### config.mk
export PLATFORM = asap7
export DESIGN_NAME = sound_sequencer
export DESIGN_NICKNAME = d
export VERILOG_FILES = /design/src/rtl/sound_sequencer_pkg.sv /design/src/rtl/sound_sequencer_note_fifo.sv /design/src/rtl/sound_sequencer.sv
export SDC_FILE = /design/constraint.sdc
export NUM_CORES = 1
export LEC_CHECK = 0
export BUFFER_PORTS_ARGS = -buffer_cell BUFx2_ASAP7_75t_R
export CORE_MARGIN = 1.2
export CORE_UTILIZATION = 61
export CORNER = BC
export CTS_CLUSTER_SIZE = 16
export DETAILED_ROUTE_END_ITERATION = 10
export GPL_ROUTABILITY_DRIVEN = 1
export PLACE_DENSITY = 0.88
export SYNTH_ARGS = -nofsm -noshare
export SYNTH_HDL_FRONTEND = slang
export SYNTH_HIERARCHICAL = 1
export SYNTH_MINIMUM_KEEP_SIZE = 0
export SYNTH_SLANG_ARGS = --single-unit
### constraint.sdc
# times in ps, capacitances in fF
create_clock -name bit_clk -period 337 [get_ports bit_clk]
set_input_delay 33.7 -clock bit_clk [delete_from_list [all_inputs] [get_ports bit_clk]]
set_output_delay 33.7 -clock bit_clk [all_outputs]
set_load 1 [all_outputs]
### src/rtl/sound_sequencer_pkg.sv
// Shared definitions for the note-list sequencer.
//   - default widths for the tone divider, volume sample and duration field
//   - queue depth and tick prescaler defaults
//   - FSM state encoding (2-bit) used by the sequencer and its debug port
package sound_sequencer_pkg;

  localparam int DEF_TONE_DIV_WIDTH = 14;
  localparam int DEF_DATA_WIDTH     = 16;
  localparam int DEF_DUR_WIDTH      = 8;
  localparam int DEF_DEPTH_LOG2     = 3;
  localparam int DEF_TICK_LOG2      = 13;

  typedef enum logic [1:0] {
    S_IDLE = 2'd0,
    S_LOAD = 2'd1,
    S_PLAY = 2'd2,
    S_GAP  = 2'd3
  } seq_state_t;

  // Any state other than IDLE counts as "sequencer busy".
  function automatic logic is_active(input seq_state_t s);
    return (s != S_IDLE);
  endfunction

endpackage

### src/rtl/sound_sequencer_note_fifo.sv
// Synchronous show-ahead FIFO holding queued notes.
// Ports:
//   i_clk, i_rst_n   clock, asynchronous active-low reset
//   i_push, i_wr_data  write request and data; ignored when full or flushing
//   i_pop            read request; ignored when empty or flushing
//   i_flush          empties the queue on the next edge (highest priority)
//   o_rd_data        head entry, valid whenever o_empty is low
//   o_full, o_empty, o_level  occupancy status
// Handshake: a push is taken on an edge where i_push=1 and o_full=0; a pop
// is taken on an edge where i_pop=1 and o_empty=0. Both may happen on the
// same edge, leaving o_level unchanged.
module sound_sequencer_note_fifo #(
  parameter int WIDTH      = 38,
  parameter int DEPTH_LOG2 = 3
) (
  input  logic                  i_clk,
  input  logic                  i_rst_n,
  input  logic                  i_push,
  input  logic [WIDTH-1:0]      i_wr_data,
  input  logic                  i_pop,
  input  logic                  i_flush,
  output logic [WIDTH-1:0]      o_rd_data,
  output logic                  o_full,
  output logic                  o_empty,
  output logic [DEPTH_LOG2:0]   o_level
);

  localparam int DEPTH = 1 << DEPTH_LOG2;

  logic [WIDTH-1:0]      r_mem [DEPTH];
  logic [DEPTH_LOG2-1:0] r_wr_ptr;
  logic [DEPTH_LOG2-1:0] r_rd_ptr;
  logic [DEPTH_LOG2:0]   r_count;
  logic                  w_do_push;
  logic                  w_do_pop;

  assign w_do_push = i_push && !o_full  && !i_flush;
  assign w_do_pop  = i_pop  && !o_empty && !i_flush;

  // Storage needs no reset: entries are only read after being written.
  always_ff @(posedge i_clk) begin
    if (w_do_push) r_mem[r_wr_ptr] <= i_wr_data;
  end

  // Pointers wrap naturally modulo DEPTH.
  always_ff @(posedge i_clk or negedge i_rst_n) begin
    if (!i_rst_n) begin
      r_wr_ptr <= '0;
      r_rd_ptr <= '0;
      r_count  <= '0;
    end else if (i_flush) begin
      r_wr_ptr <= '0;
      r_rd_ptr <= '0;
      r_count  <= '0;
    end else begin
      if (w_do_push) r_wr_ptr <= r_wr_ptr + 1'b1;
      if (w_do_pop)  r_rd_ptr <= r_rd_ptr + 1'b1;
      case ({w_do_push, w_do_pop})
        2'b10:   r_count <= r_count + 1'b1;
        2'b01:   r_count <= r_count - 1'b1;
        default: r_count <= r_count;
      endcase
    end
  end

  assign o_rd_data = r_mem[r_rd_ptr];
  assign o_full    = (r_count == (DEPTH_LOG2+1)'(DEPTH));
  assign o_empty   = (r_count == '0);
  assign o_level   = r_count;

endmodule

### src/rtl/sound_sequencer.sv
// Note-list sequencer feeding the square-tone generator (tone_div, vol).
// The CPU pushes {tone_div, vol, dur} notes; a start pulse plays the queue
// back to back with a one-tick silent gap after each note.
// Ports:
//   bit_clk, reset_n           clock, asynchronous active-low reset
//   wr_en, wr_tone_div, wr_vol, wr_dur   note push (dur=0 means 2**DUR_WIDTH ticks)
//   start, stop                playback control pulses; stop wins
//   tone_div, vol              registered tone generator controls
//   busy, note_done            playback status (note_done pulses after each gap)
//   full, empty, level, overflow   queue status; overflow is sticky
//   dbg_state                  current FSM state for observation
module sound_sequencer
  import sound_sequencer_pkg::*;
#(
  parameter int TONE_DIV_WIDTH = DEF_TONE_DIV_WIDTH,
  parameter int DATA_WIDTH     = DEF_DATA_WIDTH,
  parameter int DUR_WIDTH      = DEF_DUR_WIDTH,
  parameter int DEPTH_LOG2     = DEF_DEPTH_LOG2,
  parameter int TICK_LOG2      = DEF_TICK_LOG2
) (
  input  logic                      bit_clk,
  input  logic                      reset_n,
  input  logic                      wr_en,
  input  logic [TONE_DIV_WIDTH-1:0] wr_tone_div,
  input  logic [DATA_WIDTH-1:0]     wr_vol,
  input  logic [DUR_WIDTH-1:0]      wr_dur,
  input  logic                      start,
  input  logic                      stop,
  output logic [TONE_DIV_WIDTH-1:0] tone_div,
  output logic [DATA_WIDTH-1:0]     vol,
  output logic                      busy,
  output logic                      note_done,
  output logic                      full,
  output logic                      empty,
  output logic [DEPTH_LOG2:0]       level,
  output logic                      overflow,
  output seq_state_t                dbg_state
);

  localparam int FW = TONE_DIV_WIDTH + DATA_WIDTH + DUR_WIDTH;

  seq_state_t                r_state;
  seq_state_t                w_state_nxt;
  logic [TONE_DIV_WIDTH-1:0] r_tone_div;
  logic [DATA_WIDTH-1:0]     r_vol;
  logic                      r_busy;
  logic                      r_note_done;
  logic                      r_overflow;
  logic [TICK_LOG2-1:0]      r_presc;
  logic [DUR_WIDTH:0]        r_dur_cnt;   // one extra bit to hold 2**DUR_WIDTH

  logic                      w_push;
  logic                      w_pop;
  logic                      w_full;
  logic                      w_empty;
  logic [DEPTH_LOG2:0]       w_level;
  logic [FW-1:0]             w_head;
  logic [TONE_DIV_WIDTH-1:0] w_head_tone;
  logic [DATA_WIDTH-1:0]     w_head_vol;
  logic [DUR_WIDTH-1:0]      w_head_dur;
  logic                      w_tick_end;
  logic                      w_last_tick;
  logic                      w_gap_exit;

  assign w_push = wr_en && !w_full && !stop;
  // The head is popped on the LOAD edge, the same edge that latches it.
  assign w_pop  = (r_state == S_LOAD) && !stop;

  sound_sequencer_note_fifo #(
    .WIDTH      (FW),
    .DEPTH_LOG2 (DEPTH_LOG2)
  ) u_fifo (
    .i_clk     (bit_clk),
    .i_rst_n   (reset_n),
    .i_push    (w_push),
    .i_wr_data ({wr_tone_div, wr_vol, wr_dur}),
    .i_pop     (w_pop),
    .i_flush   (stop),
    .o_rd_data (w_head),
    .o_full    (w_full),
    .o_empty   (w_empty),
    .o_level   (w_level)
  );

  assign {w_head_tone, w_head_vol, w_head_dur} = w_head;

  assign w_tick_end  = &r_presc;
  assign w_last_tick = w_tick_end && (r_dur_cnt == (DUR_WIDTH+1)'(1));
  assign w_gap_exit  = (r_state == S_GAP) && w_tick_end;

  always_comb begin
    w_state_nxt = r_state;
    case (r_state)
      S_IDLE: if (start && !w_empty) w_state_nxt = S_LOAD;
      S_LOAD: w_state_nxt = S_PLAY;
      S_PLAY: if (w_last_tick) w_state_nxt = S_GAP;
      S_GAP:  if (w_tick_end) w_state_nxt = w_empty ? S_IDLE : S_LOAD;
      default: w_state_nxt = S_IDLE;
    endcase
    if (stop) w_state_nxt = S_IDLE;
  end

  always_ff @(posedge bit_clk or negedge reset_n) begin
    if (!reset_n) begin
      r_state     <= S_IDLE;
      r_tone_div  <= '0;
      r_vol       <= '0;
      r_busy      <= 1'b0;
      r_note_done <= 1'b0;
      r_overflow  <= 1'b0;
      r_presc     <= '0;
      r_dur_cnt   <= '0;
    end else begin
      r_state     <= w_state_nxt;
      // busy follows the state it will be in, so it matches dbg_state.
      r_busy      <= is_active(w_state_nxt);
      r_note_done <= w_gap_exit && !stop;
      if (stop) begin
        r_vol      <= '0;
        r_presc    <= '0;
        r_dur_cnt  <= '0;
        r_overflow <= 1'b0;
      end else begin
        if (wr_en && w_full) r_overflow <= 1'b1;
        case (r_state)
          S_LOAD: begin
            r_tone_div <= w_head_tone;
            r_vol      <= w_head_vol;
            r_dur_cnt  <= (w_head_dur == '0) ? {1'b1, {DUR_WIDTH{1'b0}}}
                                             : {1'b0, w_head_dur};
            r_presc    <= '0;
          end
          S_PLAY: begin
            r_presc <= r_presc + 1'b1;
            if (w_tick_end) r_dur_cnt <= r_dur_cnt - 1'b1;
            if (w_last_tick) r_vol <= '0;
          end
          S_GAP: begin
            r_presc <= r_presc + 1'b1;
          end
          default: begin
            r_presc <= '0;
            r_vol   <= '0;
          end
        endcase
      end
    end
  end

  assign tone_div  = r_tone_div;
  assign vol       = r_vol;
  assign busy      = r_busy;
  assign note_done = r_note_done;
  assign full      = w_full;
  assign empty     = w_empty;
  assign level     = w_level;
  assign overflow  = r_overflow;
  assign dbg_state = r_state;

endmodule

==> results of run 1 <==
worst paths after layout:
kind                              startpoint                  end  slack, ps  depth (start not counted)
setup / recovery           u_fifo/o_level[1]  u_fifo/r_mem[5][32]         -3                         10
hold / removal                       reset_n         r_dur_cnt[1]          5                          4
setup reg to reg           u_fifo/o_level[1]  u_fifo/r_mem[5][32]         -3                         10
hold reg to reg                 r_dur_cnt[8]         r_dur_cnt[8]         44                          1
max in group asynchronous            reset_n          tone_div[4]        268                          5
min in group bit_clk         wr_tone_div[13]  u_fifo/r_mem[4][37]          7                          4
metal layers:
layer  routed length (microns)  part of all wire  track usage  vias up
M7                           0                 0            0        -
M2                        1790              0.36        0.288     9357
M1                           -                 -            -     6742
M5                          92             0.018       0.0170        0
M3                        2430              0.48        0.239     1267
M4                         705              0.14       0.0251      109
M6                           0                 0            0        0
final cells by class:
class | instances | share of cell area
Multi-Input combinational cell | 1228 | 0.427
Sequential cell | 371 | 0.413
Timing Repair Buffer | 242 | 0.0695
Clock buffer | 71 | 0.0352
Inverter | 176 | 0.0280
Tap cell | 148 | 0.0156
Tie cell | 67 | 0.0106
Clock inverter | 3 | 0.000686
per-stage QoR:
stage,setup TNS [ps],worst slack (ps),power [mW],cell area (sq um)
4_1_cts,0,38.6,3.92,276
2_1_floorplan,0,67.0,2.53,255
6_report,-19.6,-3.30,3.92,276
3_3_place_gp,0,46.5,2.64,257
3_5_place_dp,0,38.7,2.65,257
5_1_grt,0,26.6,4.02,276
what timing repair did:
item,in CTS,in global routing
resized for setup,0,1
endpoints found under the hold margin,349,0
endpoints found under the setup margin,0,19
hold buffers,121,0
registers in the layout, indices dropped and copies added, names as in the netlist:
name	cells
u_fifo/o_level	4
tone_div	14
u_fifo/r_mem	304
r_presc	13
u_fifo/r_wr_ptr	3
busy	1
u_fifo/r_rd_ptr	3
vol	16
note_done	1
dbg_state	2
r_dur_cnt	9
overflow	1
worst max-delay path, cell delays in order (launching register included):
cell	delay [ps]
DFFASRHQNx1	58
AND3x1	25
AND2x2	19
INVx1	7
AND3x1	20
INVx1	12
AO211x2	25
OR4x2	35
BUFx6f	21
NAND2x1	28
OA21x2	19
cells by family (layout without fill, tap and decap cells):
kind of cell	count (synthesis)	after routing	share of synthesized area
AOI/OAI and AO/OA	606	606	0.246
xor gates and xnor gates	8	8	0.00509
adders and majority gates	1	1	0.000809
buffers and inverters	321	492	0.0801
DFF	371	371	0.452
other	2	67	0.000347
and+or+nand+nor	613	613	0.215
report_power, final:
part / internal (mW) / total [mW] / switching [mW]
combinational: 0.417 / 0.692 / 0.275
clock: 0.698 / 1.27 / 0.576
sequential: 1.82 / 1.95 / 0.130
layout by cell type (no fill, tap or decap), types with 3 or more instances in the layout:
cell type,n
AND3x1,60
XOR2x2,3
AND4x2,3
DFFASRHQNx1,67
AND4x1,5
AOI21x1,3
OA21x2,158
AO22x1,8
OR4x1,8
AO221x1,4
NAND2x1,244
OR3x1,50
OAI21x1,43
OA211x2,120
TIEHIx1,67
BUFx8,38
INVx1,175
BUFx3,23
NOR2x1,173
BUFx2,221
AND2x2,16
XNOR2x2,5
OR2x2,43
OR5x1,3
AO21x1,250
DFFHQNx1,304
OAI22x1,5
BUFx4f,7
BUFx6f,17
BUFx4,6
AO22x2,10
OR4x2,4
==> results by group, run 1 <==
Run status
  • Status: finished, violations left
  • Failing checks: negative setup slack

CTS
  • CTS buffer count: 43
  • Clock transition at path regs: 12 ps
  • Clock tree buffer depth: 3
  • Worst-Skew Late Latency: 74 ps
  • Clk sinks: 371
  • CTS Root Cell: BUFx4
  • Postcts setup bufs: 0
  • TritonCTS clock tree: built
  • CTS H-tree depth: 2

Synthesis
  • Synthesized instance count: 1922
  • Register bit total from synthesis: 371
  • Async SR Flop Fraction: 0.181
  • Top_reg_cell synth: DFFHQNx1
  • Seq/Total Area, Yosys: 0.452
  • Distinct cells, synth: 40
  • Most instantiated cells after synthesis: DFFHQNx1, AO21x1, NAND2x1, INVx1, NOR2x1
  • YS warnings: 33
  • Area share of the largest cell type after synthesis: 0.351
  • Mapped Avg Cell Area: 0.131 sq um
  • Post-synthesis cell area: 252 sq um
  • Synth area leader: DFFHQNx1
  • Area contributors post-synth: DFFHQNx1, DFFASRHQNx1, AO21x1, NAND2x1, OA21x2
  • Count leader, synth: DFFHQNx1

Timing
  • Worst Clk Skew: 5.44 ps
  • Final clock period utilization by the worst path: 1.01
  • Slew @ Worst Pin: 214 ps
  • Fin crit period: 340 ps
  • WHS: 5.37 ps
  • Final hold violations: 0
  • RSZ-0062 raised after global routing: false
  • Fmax: 2940 MHz
  • Fin. max-slew vios: 0
  • Rel. slew slack: 0.330
  • Setup violations, final: 9
  • Final WS setup: -3.30 ps

Floorplanning
  • Row Count: 74
  • Ports: 84
  • Core area: 405 sq um
  • Die X: 22.7 microns
  • Die Y: 22.7 microns
  • Starting Density: 0.623
  • Die ar.: 517 sq um

Hold path
  • Hold crit path type: in2async

GRT
  • Global route overflow: 0
  • Pin count of the biggest net entering global routing: 119
  • Number of global-route vias before repair: 16016
  • GRT Util Overall: 0.117
  • First-pass GRT wire length: 8010 microns

Final layout
  • Storage element area: 114 sq um
  • Nets: 2173
  • Fill count: 1920
  • Non-Filler Instances: 2306
  • Final Util: 0.682
  • Area of the multi-input gates: 118 sq um
  • Fraction of layout instances using a drive strength above 1: 0.316
  • Antenna fix cells: 0
  • Area delta synth->final: 9.47%

Critical path
  • Crit. End Element: flop
  • Critical setup path kind: reg2reg
  • Worst Path Arrival: 403 ps
  • Worst EP required: 400 ps
  • Crit start category: flop
  • Max FO, Critical Path: 54

Detailed routing
  • DR pass1 iterations: 4
  • Final ANT Viol Nets: 0
  • Via count: 17475
  • DRT iter0 DRCs: 364
  • Vias/cell: 7.58
  • Drt drc: 0
  • WL/cell: 2.17 microns
  • DRT Wirelength: 5020 microns

Place
  • HPWL Detailed: 3060 microns
  • Gp weighted congestion: 0.562
  • Port Buf Inserts: 83
  • Post-placement cell count: 2111

Power and ir drop
  • Leak: 180 nW
  • Peak VDD IR: 4530 uV
  • P per Cell Area: 14200 mW/mm^2

Run
  • MaxCap Viol Count: 0
Note: power is estimated with default switching activity, not from simulation.
==> run 2, diff against run 1 <==
--- a/config.mk
+++ b/config.mk
@@ -5,6 +5,7 @@
 export SDC_FILE = /design/constraint.sdc
 export NUM_CORES = 1
 export LEC_CHECK = 0
+export ABC_AREA = 1
 export BUFFER_PORTS_ARGS = -buffer_cell BUFx2_ASAP7_75t_R
 export CORE_MARGIN = 1.2
 export CORE_UTILIZATION = 61
==> run 2 against run 1 <==
The flow finishes with violations (max-slew violations). Hold slack gained 0.16 ps. Sequential power grew 4%. Maximum frequency is 3.0% higher. Total power increased by 8.2%. Flip-flop and latch count unchanged.
==> results by group, run 2 <==
Detailed routing
  • M2 wire length: 1710 microns (-4.3%)
  • DRT Wirelength: 4760 microns (-5.1%)
  • Uppermost layer routed: M5
  • WL/cell: 2.13 microns (-2.1%)
  • M3 wirelength from detailed routing: 2490 microns (+2.6%)
  • Final ANT Viol Nets: 0 (unchanged)
  • Drt drc: 0 (unchanged)
  • Via count: 17041 (-2.5%)
  • DRT iter0 DRCs: 388 (+6.6%)
  • DR pass1 iterations: 4 (unchanged)
  • Routed length on M4: 451 microns (-36%)
  • Vias/cell: 7.62 (+0.57%)

Power and ir drop
  • Leak: 176 nW (-2.0%)
  • Design Power: 4.24 mW (+8.2%)
  • Net Sw Frac: 0.269 (+0.0180)
  • Power share of the clock group: 0.311 (-0.014)
  • Sequential Power Share: 0.478 (-0.020)
  • Peak VDD IR: 5870 uV (+30%)
  • Logic pwr share: 0.211 (+0.034)
  • Pint: 3.10 mW (+5.6%)
  • Sw power: 1.14 mW (+16%)
  • P per Cell Area: 15400 mW/mm^2 (+8.7%)

Final layout
  • Final Util: 0.667 (-0.0159)
  • Final instance area: 275 sq um (-0.48%)
  • Area delta synth->final: 8.06%
  • Antenna fix cells: 0 (unchanged)
  • Fraction of layout instances using a drive strength above 1: 0.274 (-0.0423)
  • Top reg by flops: u_fifo/r_mem
  • Nets: 2099 (-3.4%)
  • Commonest cells after routing, fill and taps aside: AO21x1, NAND2x1, DFFHQNx1
  • Number of flip-flops in the largest register: 304 (unchanged)
  • Non-Filler Instances: 2236 (-3.0%)
  • Commonest non-fill, non-tap cell in the layout: AO21x1

Run status
  • Failing checks: max-slew violations
  • Status: finished, violations left

Timing
  • Final WS setup: 6.62 ps (+9.92 ps)
  • Setup violations, final: 0 (-9)
  • Worst Clk Skew: 5.36 ps (-0.0746 ps)
  • WHS: 5.52 ps (+0.156 ps)
  • RSZ-0062 raised after global routing: false
  • Fin. max-slew vios: 14 (+14)
  • Fmax: 3030 MHz (+3.0%)
  • Slew @ Worst Pin: 327 ps (+112 ps)
  • Fin crit period: 330 ps (-9.92 ps)
  • Final clock period utilization by the worst path: 0.980 (-0.0294)
  • Rel. slew slack: -0.0204 (-0.351)
  • Final hold violations: 0 (unchanged)
  • TNS Setup: 0 ps (+19.6 ps)

Place
  • Post-placement cell count: 2081 (-1.4%)
  • Gp weighted congestion: 0.559 (-0.57%)
  • Setup slack after placement: 29.2 ps (-9.48 ps)
  • Placed Area: 259 sq um (+0.51%)
  • Port Buf Inserts: 83 (unchanged)
  • HPWL Detailed: 3060 microns (about the same)

Floorplanning
  • Die ar.: 521 sq um (+0.74%)
  • Ports: 84 (unchanged)
  • Row Count: 75 (+1.4%)
  • Starting Density: 0.617 (-0.00648)
  • Die Y: 22.8 microns (+0.37%)
  • Core area: 412 sq um (+1.9%)
  • Die X: 22.8 microns (+0.37%)

GRT
  • Global route overflow: 0 (unchanged)
  • Pin count of the biggest net entering global routing: 155 (+30%)
  • GRT Util Overall: 0.108 (-0.00917)
  • Number of global-route vias before repair: 15809 (-1.3%)
  • First-pass GRT wire length: 7700 microns (-3.9%)

Synthesis
  • Synth area leader: DFFHQNx1
  • Most instantiated cells after synthesis: AO21x1, DFFHQNx1, NAND2x1, OA21x2, BUFx2
  • Top_reg_cell synth: DFFHQNx1
  • Mapped Avg Cell Area: 0.134 sq um (+1.8%)
  • Count leader, synth: AO21x1
  • Seq/Total Area, Yosys: 0.448 (-0.00373)
  • Post-synthesis cell area: 254 sq um (+0.83%)
  • YS warnings: 33 (unchanged)
  • Register bit total from synthesis: 371 (unchanged)
  • Synthesized instance count: 1904 (-0.94%)
  • Distinct cells, synth: 32 (-20%)
  • Async SR Flop Fraction: 0.181 (unchanged)
  • Area contributors post-synth: DFFHQNx1, AO21x1, NAND2x1, DFFASRHQNx1, OA21x2
  • Area share of the largest cell type after synthesis: 0.349 (-0.00290)

Critical path
  • Crit start category: flop
  • Max FO, Critical Path: 154 (+190%)
  • Crit. End Element: flop
  • Worst EP required: 396 ps (-5 ps)
  • Crit path cell chain: BUFx6f > AO21x1 > AO21x1 > AO21x1 > NAND2x1 > NAND2x1 > OA21x2 > NOR2x1 > NAND2x1 > NAND2x1
  • Biggest cell delay along the critical path: 51 ps (-7 ps)
  • Crit path max-delay cell type: DFFASRHQNx1
  • Worst Path Arrival: 389 ps (-14 ps)
  • Most numerous cell on the critical path: NAND2x1
  • Critical setup path kind: reg2reg

Run
  • MaxCap Viol Count: 0 (unchanged)

CTS
  • Postcts setup bufs: 0 (unchanged)
  • CTS H-tree depth: 2 (unchanged)
  • CTS buffer count: 42 (-2.3%)
  • CTS Root Cell: BUFx4
  • TritonCTS clock tree: built
  • Clk sinks: 371 (unchanged)
  • Clock tree buffer depth: 3 (unchanged)
  • Worst-Skew Late Latency: 74 ps (about the same)
  • Clock transition at path regs: 13 ps (about the same)

Hold path
  • Hold crit path type: in2async
-- run 2: area by class of cell --
cell class	instances	area, sq um
fill	1989	137
multi-input combinational	1268	121
sequential	371	114
timing repair buffer	214	17.6
clock buffer	73	10.2
tap	150	4.37
inverter	91	4.14
tie	67	2.93
clock inverter	2	0.146
-- run 2: kinds of logic (layout without fill, tap and decap cells) --
logic type,count (synthesis),after routing,synth area share
XOR/XNOR,6,6,0.00378
AO/OA/AOI/OAI,770,770,0.295
AND/OR/NAND/NOR,491,491,0.178
flip-flops,371,371,0.448
adder cells (fa/ha/maj),1,1,0.000803
buffers and inverters,263,380,0.0742
other,2,67,0.000344
-- run 2: path summary, 6_finish.rpt --
path | start | endpoint | depth (start not counted) | slack, ps
min in group bit_clk | wr_vol[9] | u_fifo/r_mem[2][17] | 5 | 8
max in group asynchronous | reset_n | vol[11] | 1 | 281
min reg2reg | u_fifo/r_mem[2][9] | u_fifo/r_mem[2][9] | 1 | 36
max | u_fifo/r_rd_ptr[0] | r_dur_cnt[2] | 10 | 7
max reg2reg | u_fifo/r_rd_ptr[0] | r_dur_cnt[2] | 10 | 7
min | reset_n | r_presc[8] | 1 | 6
-- run 2: worst max-delay path: cells and delay by family, from the launching register on --
| kind | cells | cell delay, ps |
|---|---|---|
| AO/OA/AOI/OAI | 4 | 97 |
| buffers and inverters | 1 | 26 |
| AND/OR/NAND/NOR | 5 | 47 |
| flip-flops | 1 | 51 |
-- run 2: power by group through the flow --
stage,clock (mW),sequential [mW],combinational [mW]
2_1_floorplan,0,2.06,0.748
3_3_place_gp,0,2.07,0.855
3_5_place_dp,0,2.08,0.868
4_1_cts,1.32,2.03,0.892
5_1_grt,1.37,2.04,0.931
6_report,1.32,2.03,0.893
-- run 2: metal layers --
metal  global-route usage  vias to the layer above
M1                      -                     6554
M2                  0.243                     9410
M3                  0.237                      949
M4                 0.0215                      128
M5                 0.0187                        0
M6                      0                        0
M7                      0                        -
-- run 2: what timing repair did --
item / 4_1_cts / 5_1_grt
endpoints found under the hold margin: 307 / 1
resized for setup: 0 / 0
hold buffers: 79 / 1
